**config.mk**
```make
export PLATFORM = asap7
export DESIGN_NAME = traffic_sig_monitor
export DESIGN_NICKNAME = d
export VERILOG_FILES = /design/src/rtl/traffic_mon_pkg.sv /design/src/rtl/traffic_dir_check.sv /design/src/rtl/traffic_sig_monitor.sv
export SDC_FILE = /design/constraint.sdc
export NUM_CORES = 1
export LEC_CHECK = 0
export ABC_AREA = 0
export BUFFER_PORTS_ARGS = -buffer_cell BUFx4_ASAP7_75t_R
export CORE_MARGIN = 1.2
export CORE_UTILIZATION = 30
export CORNER = BC
export CTS_CLUSTER_SIZE = 24
export DETAILED_ROUTE_END_ITERATION = 10
export SYNTH_ARGS = -nofsm -noshare
export SYNTH_HDL_FRONTEND = slang
export SYNTH_SLANG_ARGS = --single-unit
```
**constraint.sdc**
```tcl
# times in ps, capacitances in fF
create_clock -name clk -period 793 [get_ports clk]
set_clock_uncertainty 20 [all_clocks]
set_input_delay 237.9 -clock clk [delete_from_list [all_inputs] [get_ports clk]]
set_output_delay 237.9 -clock clk [all_outputs]
set_load 10 [all_outputs]
```
**src/rtl/traffic_mon_pkg.sv**
```systemverilog
// Shared types for the traffic signal-head monitor: light codes, fault codes,
// FSM state encodings and direction indices.
package traffic_mon_pkg;

    typedef enum logic [1:0] {
        LT_RED     = 2'b00,
        LT_GREEN   = 2'b01,
        LT_YELLOW  = 2'b10,
        LT_ILLEGAL = 2'b11
    } light_t;

    typedef enum logic [2:0] {
        FC_NONE           = 3'd0,
        FC_CONFLICT       = 3'd1,
        FC_ILLEGAL_CODE   = 3'd2,
        FC_BAD_TRANSITION = 3'd3,
        FC_COUNT_SKIP     = 3'd4,
        FC_STALL          = 3'd5
    } fault_code_t;

    typedef enum logic [1:0] {
        S_IDLE  = 2'b00,
        S_ARM   = 2'b01,
        S_RUN   = 2'b10,
        S_FAULT = 2'b11
    } state_t;

    localparam logic [1:0] DIR_E = 2'd0;
    localparam logic [1:0] DIR_W = 2'd1;
    localparam logic [1:0] DIR_S = 2'd2;
    localparam logic [1:0] DIR_N = 2'd3;

    // Index of the lowest set bit; ties between directions go to the lowest index.
    function automatic logic [1:0] lowest_dir(input logic [3:0] v);
        logic [1:0] idx;
        idx = DIR_E;
        for (int i = 3; i >= 0; i--) begin
            if (v[i]) idx = 2'(i);
        end
        return idx;
    endfunction

endpackage

```
**src/rtl/traffic_dir_check.sv**
```systemverilog
// Per-direction sequencing checks: illegal light code, bad light transition,
// countdown skip, and whether anything changed since the previous sample.
module traffic_dir_check
    import traffic_mon_pkg::*;
(
    input  logic [3:0] cur_ct,
    input  logic [3:0] prev_ct,
    input  logic [1:0] cur_wt,
    input  logic [1:0] prev_wt,
    output logic       illegal_code,
    output logic       bad_transition,
    output logic       count_skip,
    output logic       changed
);

    logic wt_changed;
    logic ct_changed;
    logic legal_step;

    // A countdown may only step down by one (no wrap from 0) while the light is steady.
    always_comb begin
        wt_changed     = (cur_wt != prev_wt);
        ct_changed     = (cur_ct != prev_ct);
        legal_step     = ((prev_wt == LT_RED)    && (cur_wt == LT_GREEN))  ||
                         ((prev_wt == LT_GREEN)  && (cur_wt == LT_YELLOW)) ||
                         ((prev_wt == LT_YELLOW) && (cur_wt == LT_RED));
        illegal_code   = (cur_wt == LT_ILLEGAL);
        bad_transition = wt_changed && !legal_step;
        count_skip     = !wt_changed && ct_changed &&
                         ((prev_ct == 4'd0) || (cur_ct != (prev_ct - 4'd1)));
        changed        = wt_changed || ct_changed;
    end

endmodule

```
**src/rtl/traffic_sig_monitor.sv**
```systemverilog
// Receive-side safety/sequencing monitor for the four signal heads. Latches the
// first fault, blinks a fail-safe flash while faulted and counts rotations.
// Optional macro TRAFFIC_MON_TIMESTAMP_EN adds o_fault_time (clock count at fault entry).
module traffic_sig_monitor
    import traffic_mon_pkg::*;
#(
    parameter int STALL_LIMIT = 64,
    parameter int FLASH_DIV   = 8,
    parameter int CNT_W       = 16
) (
    input  logic             clk,
    input  logic             reset,
    input  logic             i_enable,
    input  logic             i_clear,
    input  logic [3:0]       i_e_ct,
    input  logic [3:0]       i_w_ct,
    input  logic [3:0]       i_s_ct,
    input  logic [3:0]       i_n_ct,
    input  logic [1:0]       i_e_wt,
    input  logic [1:0]       i_w_wt,
    input  logic [1:0]       i_s_wt,
    input  logic [1:0]       i_n_wt,
    output logic [1:0]       o_state,
    output logic             o_fault,
    output logic [2:0]       o_fault_code,
    output logic [1:0]       o_fault_dir,
    output logic             o_flash,
    output logic [CNT_W-1:0] o_cycle_cnt
`ifdef TRAFFIC_MON_TIMESTAMP_EN
    ,
    output logic [15:0]      o_fault_time
`endif
);

    localparam int STALL_W = $clog2(STALL_LIMIT + 1);
    localparam int FDIV_W  = $clog2(FLASH_DIV + 1);

    state_t             state, state_nxt;
    logic [3:0][3:0]    cur_ct, prev_ct;
    logic [3:0][1:0]    cur_wt, prev_wt;
    logic [3:0]         illegal_v, bad_v, skip_v, chg_v, lit_v;
    logic [STALL_W-1:0] stall_cnt;
    logic [FDIV_W-1:0]  flash_div;
    fault_code_t        det_code, fault_code_q;
    logic [1:0]         det_dir, fault_dir_q;
    logic               stall_hit, raise_fault, fault_q, flash_q;
    logic [CNT_W-1:0]   cycle_cnt;

    assign cur_ct[DIR_E] = i_e_ct;
    assign cur_ct[DIR_W] = i_w_ct;
    assign cur_ct[DIR_S] = i_s_ct;
    assign cur_ct[DIR_N] = i_n_ct;
    assign cur_wt[DIR_E] = i_e_wt;
    assign cur_wt[DIR_W] = i_w_wt;
    assign cur_wt[DIR_S] = i_s_wt;
    assign cur_wt[DIR_N] = i_n_wt;

    for (genvar d = 0; d < 4; d++) begin : g_dir
        traffic_dir_check u_check (
            .cur_ct         (cur_ct[d]),
            .prev_ct        (prev_ct[d]),
            .cur_wt         (cur_wt[d]),
            .prev_wt        (prev_wt[d]),
            .illegal_code   (illegal_v[d]),
            .bad_transition (bad_v[d]),
            .count_skip     (skip_v[d]),
            .changed        (chg_v[d])
        );
        assign lit_v[d] = (cur_wt[d] == LT_GREEN) || (cur_wt[d] == LT_YELLOW);
    end

    assign stall_hit   = !(|chg_v) && (stall_cnt == STALL_W'(STALL_LIMIT - 1));
    assign raise_fault = (state == S_RUN) && i_enable && (det_code != FC_NONE);

    // Priority-encode this clock's violations: lowest code wins, then lowest direction.
    always_comb begin
        det_code = FC_NONE;
        det_dir  = DIR_E;
        if ((lit_v[DIR_E] || lit_v[DIR_W]) && (lit_v[DIR_S] || lit_v[DIR_N])) begin
            det_code = FC_CONFLICT;
            det_dir  = lowest_dir(lit_v);
        end else if (|illegal_v) begin
            det_code = FC_ILLEGAL_CODE;
            det_dir  = lowest_dir(illegal_v);
        end else if (|bad_v) begin
            det_code = FC_BAD_TRANSITION;
            det_dir  = lowest_dir(bad_v);
        end else if (|skip_v) begin
            det_code = FC_COUNT_SKIP;
            det_dir  = lowest_dir(skip_v);
        end else if (stall_hit) begin
            det_code = FC_STALL;
        end
    end

    // Next-state logic for IDLE/ARM/RUN/FAULT.
    always_comb begin
        state_nxt = state;
        case (state)
            S_IDLE:  if (i_enable) state_nxt = S_ARM;
            S_ARM:   state_nxt = S_RUN;
            S_RUN: begin
                if (!i_enable)        state_nxt = S_IDLE;
                else if (raise_fault) state_nxt = S_FAULT;
            end
            S_FAULT: if (i_clear) state_nxt = i_enable ? S_ARM : S_IDLE;
            default: state_nxt = S_IDLE;
        endcase
    end

    // State register.
    always_ff @(posedge clk) begin
        if (reset) state <= S_IDLE;
        else       state <= state_nxt;
    end

    // Previous-sample capture and stall counter (restarted on entry to RUN).
    always_ff @(posedge clk) begin
        if (reset) begin
            prev_ct   <= '0;
            prev_wt   <= '0;
            stall_cnt <= '0;
        end else begin
            if ((state == S_ARM) || (state == S_RUN)) begin
                prev_ct <= cur_ct;
                prev_wt <= cur_wt;
            end
            if (state == S_ARM) begin
                stall_cnt <= '0;
            end else if (state == S_RUN) begin
                if (|chg_v)
                    stall_cnt <= '0;
                else if (stall_cnt != STALL_W'(STALL_LIMIT))
                    stall_cnt <= stall_cnt + 1'b1;
            end
        end
    end

    // First-fault latch and flash divider; everything clears on acknowledge.
    always_ff @(posedge clk) begin
        if (reset) begin
            fault_q      <= 1'b0;
            fault_code_q <= FC_NONE;
            fault_dir_q  <= DIR_E;
            flash_q      <= 1'b0;
            flash_div    <= '0;
        end else if (raise_fault) begin
            fault_q      <= 1'b1;
            fault_code_q <= det_code;
            fault_dir_q  <= det_dir;
            flash_q      <= 1'b1;
            flash_div    <= '0;
        end else if (state == S_FAULT) begin
            if (i_clear) begin
                fault_q      <= 1'b0;
                fault_code_q <= FC_NONE;
                fault_dir_q  <= DIR_E;
                flash_q      <= 1'b0;
                flash_div    <= '0;
            end else if (flash_div == FDIV_W'(FLASH_DIV - 1)) begin
                flash_q   <= ~flash_q;
                flash_div <= '0;
            end else begin
                flash_div <= flash_div + 1'b1;
            end
        end
    end

    // Rotation counter: one per clean east red->green step, saturating.
    always_ff @(posedge clk) begin
        if (reset) begin
            cycle_cnt <= '0;
        end else if ((state == S_RUN) && i_enable && !raise_fault &&
                     (prev_wt[DIR_E] == LT_RED) && (cur_wt[DIR_E] == LT_GREEN) &&
                     (cycle_cnt != {CNT_W{1'b1}})) begin
            cycle_cnt <= cycle_cnt + 1'b1;
        end
    end

`ifdef TRAFFIC_MON_TIMESTAMP_EN
    logic [15:0] ts_cnt;

    // Free-running clock count, snapshotted when a fault is latched.
    always_ff @(posedge clk) begin
        if (reset) begin
            ts_cnt       <= '0;
            o_fault_time <= '0;
        end else begin
            ts_cnt <= ts_cnt + 16'd1;
            if (raise_fault)
                o_fault_time <= ts_cnt;
            else if ((state == S_FAULT) && i_clear)
                o_fault_time <= '0;
        end
    end
`endif

    assign o_state      = state;
    assign o_fault      = fault_q;
    assign o_fault_code = fault_code_q;
    assign o_fault_dir  = fault_dir_q;
    assign o_flash      = flash_q;
    assign o_cycle_cnt  = cycle_cnt;

endmodule

```
==> summary.md, run 1 <==
| Metric | Value |
|---|---|
| Worst path required time | `between 800 and 900 ps` |
| Simple-gate share of the synthesized area | `0.2873` |
| Syn Std Cell Area | `57.55 um^2` |
| Postcts setup bufs | `0` |
| Die width | `16.25 um` |
| Async set-reset flop share out of synthesis | `0` |
| Total congestion overflow | `0` |
| Mean post-synth cell area | `between 0.1 and 0.15 um^2` |
| Yosys cell types | `35` |
| Largest family of logic cells by synthesized area | `simple AND/OR/NAND/NOR gates` |
| Root Driver | `BUFx4` |
| Nets | `approximately 530` |
| Startpoint Class | `primary input` |
| Residual DRC | `0` |
| IO Count | `53` |
| CTS Buffer Depth | `2` |
| Die H | `between 15 and 20 um` |
| Post-synthesis compound-gate area fraction | `0.2465` |
| Unrepaired setup endpoints after global routing | `no` |
| Iter 0 DRT Violations | `90` |
| Worst hold margin | `approximately 19 ps` |
| Syn_nets | `between 400 and 500` |
| Worst-Margin Slew | `between 200 and 250 ps` |
| Clock sinks | `60` |
| Synth warn | `1` |
| XOR/XNOR Fraction of Synth Area | `0.09222` |
| Post-cts resize count | `0` |
| Setup-failing EPs final | `0` |
| Min cycle time layout | `around 480 ps` |
| Gate Count Post-Synth | `about 460` |
| Crit-path max FO | `25` |
| Area growth syn-to-layout | `14.90%` |
| Adder-cell share of the synthesized area | `0` |
| Placer Congestion | `approximately 0.56` |
| Starting density of the core | `0.3096` |
| CTS tree | `built` |
| DR WL/cell | `around 1.8 um` |
| Worst vdd ir | `1.256 mV` |
| Rows | `50` |
| Htree depth | `3` |
| Worst hold path class | `flip-flop to flip-flop` |
| Period Utilization, post-route | `0.6042` |
| Run status | `finished, final reports clean` |
| Seq/Total Area, Yosys | `0.3040` |
| Crit path kind | `primary input to flip-flop` |
| Post-synth top cells | `60 x DFFHQNx1, 58 x NAND2x1, 56 x INVx1` |
| Element type at the critical path end | `flip-flop` |
| Slew HR | `0.3069` |
| GRT Total Usage | `0.05251` |
| CORE AREA | `between 150 and 200 um^2` |
| Largest net degree at the start of global routing | `a little under 50` |
| Critical path data arrival time | `~500 ps` |
| Final hold vios | `0` |
| Top post-synthesis cells by area | `DFFHQNx1 30%, NAND2x1 8.8%, XOR2x2 7.5%` |
| First-pass GRT wire length | `around 1.8 mm` |
| Hold bufs inserted after CTS | `0` |
| Max Clock Freq | `2087 MHz` |
| Yosys reg bits | `60` |
| Leak | `between 40 and 50 nW` |
| Max-cap violations | `0` |
| Number of global-route vias before repair | `roughly 3.9k` |
| Port-buffer cells | `between 50 and 60` |
| Avg Vias per Cell | `between 6 and 7` |
| Final core utilization | `0.3557` |
| P per Cell Area | `4873 nW/um^2` |
| Setup_tns | `0 ps` |
| Synth top area share | `0.3040` |
| Drt first pass iters | `3` |
| Top-count cell post-synth | `DFFHQNx1` |
| Worst skew pair latency | `47 ps` |
| # diodes | `0` |
| Post-synth top flop | `DFFHQNx1` |
| CTS clk-pin slew, worst paths | `17 ps` |
| Detail Route Antenna Nets | `0` |
| Die footprint | `264.1 um^2` |
| HPWL after DPL | `around 840 um` |
| Final max-slew violation count | `0` |
| Number of clock buffers inserted by TritonCTS | `9` |
| Total power | `roughly 0.32 mW` |
| DRT Wirelength | `between 1 and 1.5 mm` |
| Vias | `about 4.1k` |
| Area leader, netlist | `DFFHQNx1` |
| Share of cells above drive strength 1 | `0.3581` |
kinds of logic after synthesis:
logic type / Yosys count
AOI/OAI and AO/OA: 119
and+or+nand+nor: 175
xor gates and xnor gates: 33
buffers and inverters: 75
DFF: 60
metal layers:
layer,up-vias,track usage,routed length [um]
M7,-,0,0
M5,0,0.01464,33
M1,1698,-,-
M6,0,0,0
M2,2187,0.1145,460
M3,143,0.1012,512
M4,36,0.02595,97
power by group:
| group | internal (mW) | switching [mW] |
|---|---|---|
| registers | 0.123 | 0.0105 |
| logic | 0.0459 | 0.0423 |
| clock network | 0.0556 | 0.0444 |
cell usage in the layout (no fill, tap or decap), types with 2 or more instances in the layout:
cell	n
AO211x2	5
AND3x1	20
NAND2x1	58
AND2x2	17
OR2x2	4
OA211x2	30
NOR2x1	22
OR4x1	10
XNOR2x2	5
NOR3x1	2
DFFHQNx1	60
XOR2x2	27
INVx3	2
AND4x1	12
NAND3x1	2
OAI21x1	7
OR5x1	2
BUFx4	61
AO21x1	24
INVx1	56
BUFx4f	3
AO31x2	2
AO22x1	2
AND3x2	8
AO221x1	3
OA21x2	13
AND5x2	2
AO32x1	10
AOI21x1	20
OR3x1	15
metrics by stage:
| step | setup slack [ps] | instance area, um^2 | std cells |
|---|---|---|---|
| floorplan | 303.4 | 57.55 | 462 |
| global placement | 265.6 | 64.20 | 595 |
| detailed placement | 261.9 | 64.20 | 595 |
| CTS | 317.3 | 66.12 | 611 |
| global route | 313.5 | 66.12 | 611 |
| finish | 313.8 | 66.12 | 611 |
critical path, stage by stage:
cell and delay [ps]:
BUFx4 23, XNOR2x1 17, OR3x1 24, AO221x1 30, OR4x1 36, NOR2x1 14, AND5x2 62, AND3x1 30
OA221x2 18
worst paths after layout:
| kind | startpoint | end | slack [ps] | cells past startpoint |
|---|---|---|---|---|
| setup / recovery | i_e_wt[0] | o_cycle_cnt[14] | 314 | 9 |
| hold / removal | o_cycle_cnt[6] | o_cycle_cnt[6] | 19 | 1 |
| setup reg to reg | o_cycle_cnt[0] | o_cycle_cnt[5] | 465 | 8 |
| hold reg to reg | o_cycle_cnt[6] | o_cycle_cnt[6] | 19 | 1 |
sequential cells by signal (all words and copies together), names as in the netlist:
| register | cells |
|---|---|
| o_state | 2 |
| flash_div | 4 |
| o_cycle_cnt | 16 |
| prev_ct | 16 |
| o_fault | 1 |
| o_fault_code | 3 |
| o_flash | 1 |
| stall_cnt | 7 |
| o_fault_dir | 2 |
| prev_wt | 8 |
final cells by class:
class | count | area, um^2
Fill cell | 885 | 119.8
Sequential cell | 60 | 17.50
Multi-Input combinational cell | 327 | 36.03
Clock buffer | 14 | 1.779
Clock inverter | 2 | 0.1458
Inverter | 56 | 2.449
Timing Repair Buffer | 52 | 5.307
Tap cell | 100 | 2.916
No activity file was read; power rests on OpenSTA's default activity.
==> run 2: changes to the inputs <==
--- a/config.mk
+++ b/config.mk
@@ -5,7 +5,7 @@
 export SDC_FILE = /design/constraint.sdc
 export NUM_CORES = 1
 export LEC_CHECK = 0
-export ABC_AREA = 0
+export ABC_AREA = 1
 export BUFFER_PORTS_ARGS = -buffer_cell BUFx4_ASAP7_75t_R
 export CORE_MARGIN = 1.2
 export CORE_UTILIZATION = 30
==> constraint.sdc (replaced) <==
# times in ps, capacitances in fF
create_clock -name clk -period 480 [get_ports clk]
set_clock_uncertainty 20 [all_clocks]
set_input_delay 144 -clock clk [delete_from_list [all_inputs] [get_ports clk]]
set_output_delay 144 -clock clk [all_outputs]
set_load 10 [all_outputs]
==> summary.md, run 2 <==
| Metric | Value |
|---|---|
| Run status | `finished, final reports clean` |
| Leading cell type in the layout, fill and taps excluded | `INVx1` |
| Min cycle time layout | `approximately 350 ps` |
| Clock network power share | `0.242` |
| Switch share | `0.3689` |
| IO Count | `53` |
| DRT Wirelength | `about 1.3 mm` |
| Yosys reg bits | `60` |
| Starting density of the core | `0.3060` |
| Avg Vias per Cell | `6.091` |
| Finished Cell Area | `between 70 and 80 um^2` |
| Clock sinks | `60` |
| Setup slack, reg-to-reg | `approximately 180 ps` |
| Critical path data arrival time | `375 ps` |
| Seq/Total Area, Yosys | `0.2466` |
| Iter 0 DRT Violations | `between 50 and 60` |
| Post-synth top flop | `DFFHQNx1` |
| Syn_nets | `640` |
| Final core utilization | `0.3438` |
| WL M4 | `55 um` |
| DP Area | `approximately 78 um^2` |
| Number of clock buffers inserted by TritonCTS | `9` |
| Placer Congestion | `~0.53` |
| Setup-failing EPs final | `0` |
| P per Cell Area | `between 9000 and 10000 nW/um^2` |
| Die footprint | `between 300 and 400 um^2` |
| HPWL after DPL | `roughly 1.0 mm` |
| Yosys cell types | `34` |
| Residual DRC | `0` |
| Number of global-route vias before repair | `4524` |
| Vias | `~4.7k` |
| Largest net degree at the start of global routing | `37` |
| Hold bufs inserted after CTS | `0` |
| Synth top area share | `0.2466` |
| Drt first pass iters | `3` |
| Placed insts | `between 700 and 800` |
| M2 wire length | `between 500 and 600 um` |
| WL M3 | `603 um` |
| Top-count cell post-synth | `INVx1` |
| Comb pwr share | `0.439` |
| Commonest cells after routing, fill and taps aside | `110 x INVx1, 74 x NAND2x1, 61 x BUFx4` |
| Worst hold path class | `flip-flop to flip-flop` |
| Synth warn | `1` |
| Worst hold margin | `approximately 17 ps` |
| CTS tree | `built` |
| Area growth syn-to-layout | `12.37%` |
| Final max-slew violation count | `0` |
| Root Driver | `BUFx4` |
| Worst path required time | `between 500 and 600 ps` |
| Crit-path max FO | `8` |
| Worst skew pair latency | `about 47 ps` |
| Area leader, netlist | `DFFHQNx1` |
| Element type at the critical path end | `flip-flop` |
| Die width | `between 15 and 20 um` |
| Sw Pwr | `0.2869 mW` |
| GRT Total Usage | `0.05117` |
| Htree depth | `3` |
| Fill count | `~1.2k` |
| Gate Count Post-Synth | `a little over 600` |
| Period Utilization, post-route | `0.7302` |
| First-pass GRT wire length | `approximately 2.1 mm` |
| # diodes | `0` |
| CORE AREA | `between 200 and 250 um^2` |
| DR WL/cell | `roughly 1.7 um` |
| CTS Buffer Depth | `2` |
| Postcts setup bufs | `0` |
| Crit path kind | `primary input to flip-flop` |
| Top post-synthesis cells by area | `DFFHQNx1 25%, NAND2x1 9.1%, NOR2x1 7.3%` |
| Internal Power | `~0.49 mW` |
| Startpoint Class | `primary input` |
| Async set-reset flop share out of synthesis | `0` |
| Final hold vios | `0` |
| Port-buffer cells | `between 50 and 60` |
| Setup_tns | `0 ps` |
| Detail Route Antenna Nets | `0` |
| Fin cells | `~770` |
| Post-synth top cells | `110 x INVx1, 74 x NAND2x1, 60 x DFFHQNx1` |
| Syn Std Cell Area | `roughly 71 um^2` |
| Worst-Margin Slew | `about 110 ps` |
| Flop pwr share | `0.318` |
| Slew HR | `0.6428` |
| Leak | `slightly above 50 nW` |
| Max-cap violations | `0` |
| Worst vdd ir | `between 2 and 2.5 mV` |
| Total congestion overflow | `0` |
| Die H | `between 15 and 20 um` |
| Mean post-synth cell area | `between 0.1 and 0.15 um^2` |
| Rows | `56` |
| Max Clock Freq | `about 2900 MHz` |
| Share of cells above drive strength 1 | `0.3121` |
| CTS clk-pin slew, worst paths | `between 15 and 20 ps` |
| Unrepaired setup endpoints after global routing | `no` |
| Post-cts resize count | `0` |
| Nets | `between 600 and 700` |
==> run 2: cell types whose count changed after synthesis, moves of 9 or more <==
cell	previous run	this run
OAI21x1	7	38
NOR2x2	0	12
XNOR2x2	5	21
AO32x1	10	1
NAND3x1	2	11
NAND2x1	58	74
OR3x1	15	0
INVx1	56	110
NOR2x1	22	59
AOI21x1	20	34
==> run 2: per-stage QoR <==
step	power (mW)	worst slack (ps)
CTS	0.7830	130.8
finish	0.7778	129.5
global route	0.8059	125.6
global placement	0.5970	76.56
detailed placement	0.5976	77.88
floorplan	0.5631	104.4
==> run 2: cell families after synthesis <==
group	count (synthesis)	synth area share
buffers and inverters	139	0.1054
DFF	60	0.2466
and+or+nand+nor	223	0.3192
xor gates and xnor gates	44	0.09947
AOI/OAI and AO/OA	146	0.2293
==> run 2: worst max-delay path: stages <==
cell,delay (ps)
BUFx4,18
XNOR2x2,23
NOR2x1,11
NAND2x1,15
NAND2x1,14
INVx2,8
OAI21x1,11
NAND2x1,13
NOR3x1,22
NAND2x1,24
AOI21x1,26
AND2x2,26
OA21x2,16
==> run 2: metal layers <==
metal,up-vias,global-route usage,part of all wire
M7,-,0,0
M6,0,0,0
M5,0,0.02126,0.045
M4,53,0.01442,0.043
M3,108,0.09736,0.47
M2,2524,0.1174,0.44
M1,2017,-,-
==> run 2: path summary, 6_finish.rpt <==
kind,start,to,depth (start not counted)
worst min register to register,o_cycle_cnt[15],o_cycle_cnt[15],1
worst min-delay path,o_cycle_cnt[15],o_cycle_cnt[15],1
worst max register to register,o_state[0],prev_ct[10],7
worst max-delay path,i_e_ct[1],o_fault_code[0],13
==> run 2: area by class of cell <==
class                   count  area, um^2  area share
repair buffers             54       5.540     0.06950
clock buffers              15       2.129     0.02670
inverters                 117       5.249     0.06584
well taps                 112       3.266     0.04097
multi-input cells         413       45.97      0.5766
clock inverters             1     0.07290   0.0009144
flip-flops and latches     60       17.50      0.2195
==> run 2: power groups by stage <==
| stage | Clock, mW | Sequential, mW | Combinational (mW) |
|---|---|---|---|
| after global placement | 0 | 0.255 | 0.342 |
| after CTS | 0.191 | 0.248 | 0.344 |
| after floorplan | 0 | 0.249 | 0.315 |
| final | 0.189 | 0.248 | 0.342 |
| after detailed placement | 0 | 0.255 | 0.343 |
| after global routing | 0.197 | 0.250 | 0.359 |
==> run 3: changes to the inputs <==
--- a/config.mk
+++ b/config.mk
@@ -5,7 +5,7 @@
 export SDC_FILE = /design/constraint.sdc
 export NUM_CORES = 1
 export LEC_CHECK = 0
-export ABC_AREA = 1
+export ABC_AREA = 0
 export BUFFER_PORTS_ARGS = -buffer_cell BUFx4_ASAP7_75t_R
 export CORE_MARGIN = 1.2
 export CORE_UTILIZATION = 30
==> constraint.sdc (replaced) <==
# times in ps, capacitances in fF
create_clock -name clk -period 330 [get_ports clk]
set_clock_uncertainty 20 [all_clocks]
set_input_delay 99 -clock clk [delete_from_list [all_inputs] [get_ports clk]]
set_output_delay 99 -clock clk [all_outputs]
set_load 10 [all_outputs]
==> summary.md, run 3 (same netlist as run 1, synthesis figures left out) <==
| Metric | Value |
|---|---|
| Rows | `50` |
| Share of cells above drive strength 1 | `0.4240` |
| Worst hold path class | `flip-flop to flip-flop` |
| Period Utilization, post-route | `0.9071` |
| # diodes | `0` |
| Finished Cell Area | `71.12 um^2` |
| Crit-path max FO | `14` |
| Critical Path Source | `o_cycle_cnt[1]` |
| Number of global-route vias before repair | `~4.2k` |
| Critical path endpoint | `o_cycle_cnt[5]` |
| Leak | `~47 nW` |
| Switch share | `0.3095` |
| Worst path required time | `around 350 ps` |
| Internal Power | `~0.54 mW` |
| GRT Total Usage | `0.05638` |
| DR WL/cell | `about 1.8 um` |
| Sequential Area | `17.50 um^2` |
| Setup slack, reg-to-reg | `~31 ps` |
| Postcts setup bufs | `0` |
| Final max-slew violation count | `0` |
| DP Area | `69.44 um^2` |
| Htree depth | `3` |
| Min cycle time layout | `~300 ps` |
| Number of clock buffers inserted by TritonCTS | `9` |
| Multi-input logic area | `between 30 and 40 um^2` |
| Unrepaired setup endpoints after global routing | `no` |
| HPWL after DPL | `slightly above 900 um` |
| Area growth syn-to-layout | `23.59%` |
| CTS clk-pin slew, worst paths | `approximately 16 ps` |
| CTS tree | `built` |
| CORE AREA | `approximately 190 um^2` |
| Critical path data arrival time | `~320 ps` |
| Element type at the critical path end | `flip-flop` |
| Final hold vios | `0` |
| Root Driver | `BUFx4` |
| Comb pwr share | `0.316` |
| Capturing point of the worst reg2reg path | `o_cycle_cnt[5]` |
| Startpoint Class | `flip-flop` |
| Residual DRC | `0` |
| Setup-failing EPs final | `0` |
| IO Count | `53` |
| Slew HR | `0.7398` |
| First-pass GRT wire length | `approximately 1.9 mm` |
| CP peak stage delay | `46 ps` |
| Worst vdd ir | `2.285 mV` |
| P per Cell Area | `~11000 nW/um^2` |
| Crit-path cells | `OR4x1, OR4x1, OR4x1, OR3x1, OR2x2, AND5x2, BUFx6f, NAND3x1, AND3x2` |
| Clock sinks | `60` |
| Hold bufs inserted after CTS | `0` |
| R2R cell count | `9` |
| Port-buffer cells | `52` |
| Flop pwr share | `0.410` |
| Die footprint | `264.1 um^2` |
| Nets | `slightly below 600` |
| Total congestion overflow | `0` |
| Worst hold margin | `about 20 ps` |
| Fill count | `930` |
| Worst skew pair latency | `between 40 and 50 ps` |
| Run status | `finished, final reports clean` |
| Vias | `~4.3k` |
| Clock network power share | `0.274` |
| Commonest cells after routing, fill and taps aside | `61 x BUFx4, 60 x DFFHQNx1, 58 x NAND2x1` |
| Sw Pwr | `0.2431 mW` |
| Worst-Margin Slew | `~83 ps` |
| Avg Vias per Cell | `6.502` |
| Max-cap violations | `0` |
| Drt first pass iters | `3` |
| Max Clock Freq | `about 3300 MHz` |
| Die H | `roughly 16 um` |
| Crit path kind | `flip-flop to flip-flop` |
| Starting density of the core | `0.3096` |
| Leading cell type in the layout, fill and taps excluded | `BUFx4` |
| Placer Congestion | `roughly 0.53` |
| R2R Path Start | `o_cycle_cnt[1]` |
| Iter 0 DRT Violations | `108` |
| Die width | `16.25 um` |
| Largest net degree at the start of global routing | `between 40 and 50` |
| Detail Route Antenna Nets | `0` |
| CTS Buffer Depth | `2` |
| Post-cts resize count | `0` |
| DRT Wirelength | `around 1.2 mm` |
| Most used cell, CP | `OR4x1` |
| Critical path's slowest cell | `DFFHQNx1` |
-- run 3: cell types whose count changed in the layout (fill, tap and decap cells not counted), moves of 9 or more --
cell,change
AO32x1,+9
XNOR2x2,-16
AOI21x1,-14
AND3x2,+9
INVx1,-55
NOR2x1,-37
NOR2x2,-12
NAND3x1,-9
OR3x1,+15
NAND2x1,-16
BUFx3,+47
OAI21x1,-31
-- run 3: worst max-delay path, delay by kind of cell (launching register included) --
family	cells	cell delay, ps
flip-flops	1	46
AND/OR/NAND/NOR	8	204
buffers and inverters	1	19
-- run 3: final cells by class --
| cell class | count | area share |
|---|---|---|
| multi-input cells | 327 | 0.5068 |
| flip-flops and latches | 60 | 0.2460 |
| repair buffers | 107 | 0.1480 |
| well taps | 100 | 0.04100 |
| inverters | 56 | 0.03465 |
| clock buffers | 13 | 0.02050 |
| clock inverters | 3 | 0.003075 |
-- run 3: how the worst min path moves through the flow --
stage | cells past startpoint | start | end
finish | 1 | o_cycle_cnt[15] | o_cycle_cnt[15]
CTS | 1 | o_cycle_cnt[15] | o_cycle_cnt[15]
global placement | 1 | o_cycle_cnt[15] | o_cycle_cnt[15]
detailed placement | 1 | o_cycle_cnt[15] | o_cycle_cnt[15]
floorplan | 1 | o_cycle_cnt[6] | o_cycle_cnt[6]
global route | 1 | o_cycle_cnt[6] | o_cycle_cnt[6]
-- run 3: per-stage QoR --
| step | util | setup slack [ps] | instances | power [mW] | setup TNS, ps |
|---|---|---|---|---|---|
| detailed placement | 0.3736 | -21.05 | 650 | 0.5795 | -338.4 |
| floorplan | - | -13.07 | 462 | 0.5105 | -122.7 |
| finish | 0.3826 | 30.64 | 666 | 0.7853 | 0 |
| global route | 0.3826 | 22.72 | 666 | 0.8100 | 0 |
| global placement | 0.3736 | -18.33 | 650 | 0.5772 | -276.9 |
| CTS | 0.3826 | 31.43 | 666 | 0.7903 | 0 |
-- run 3: power groups by stage --
stage	Combinational (mW)	Sequential, mW	Clock (mW)
final	0.248	0.322	0.215
after global routing	0.259	0.323	0.228
after CTS	0.249	0.322	0.219
after detailed placement	0.248	0.331	0
after global placement	0.246	0.331	0
after floorplan	0.184	0.327	0
-- run 3: routing by layer --
layer / global-route usage / wire length, um / vias to the layer above
M3: 0.1106 / 574 / 163
M1: - / - / 1807
M5: 0.01434 / 26 / 0
M7: 0 / 0 / -
M6: 0 / 0 / 0
M4: 0.02506 / 90 / 30
M2: 0.1244 / 491 / 2330
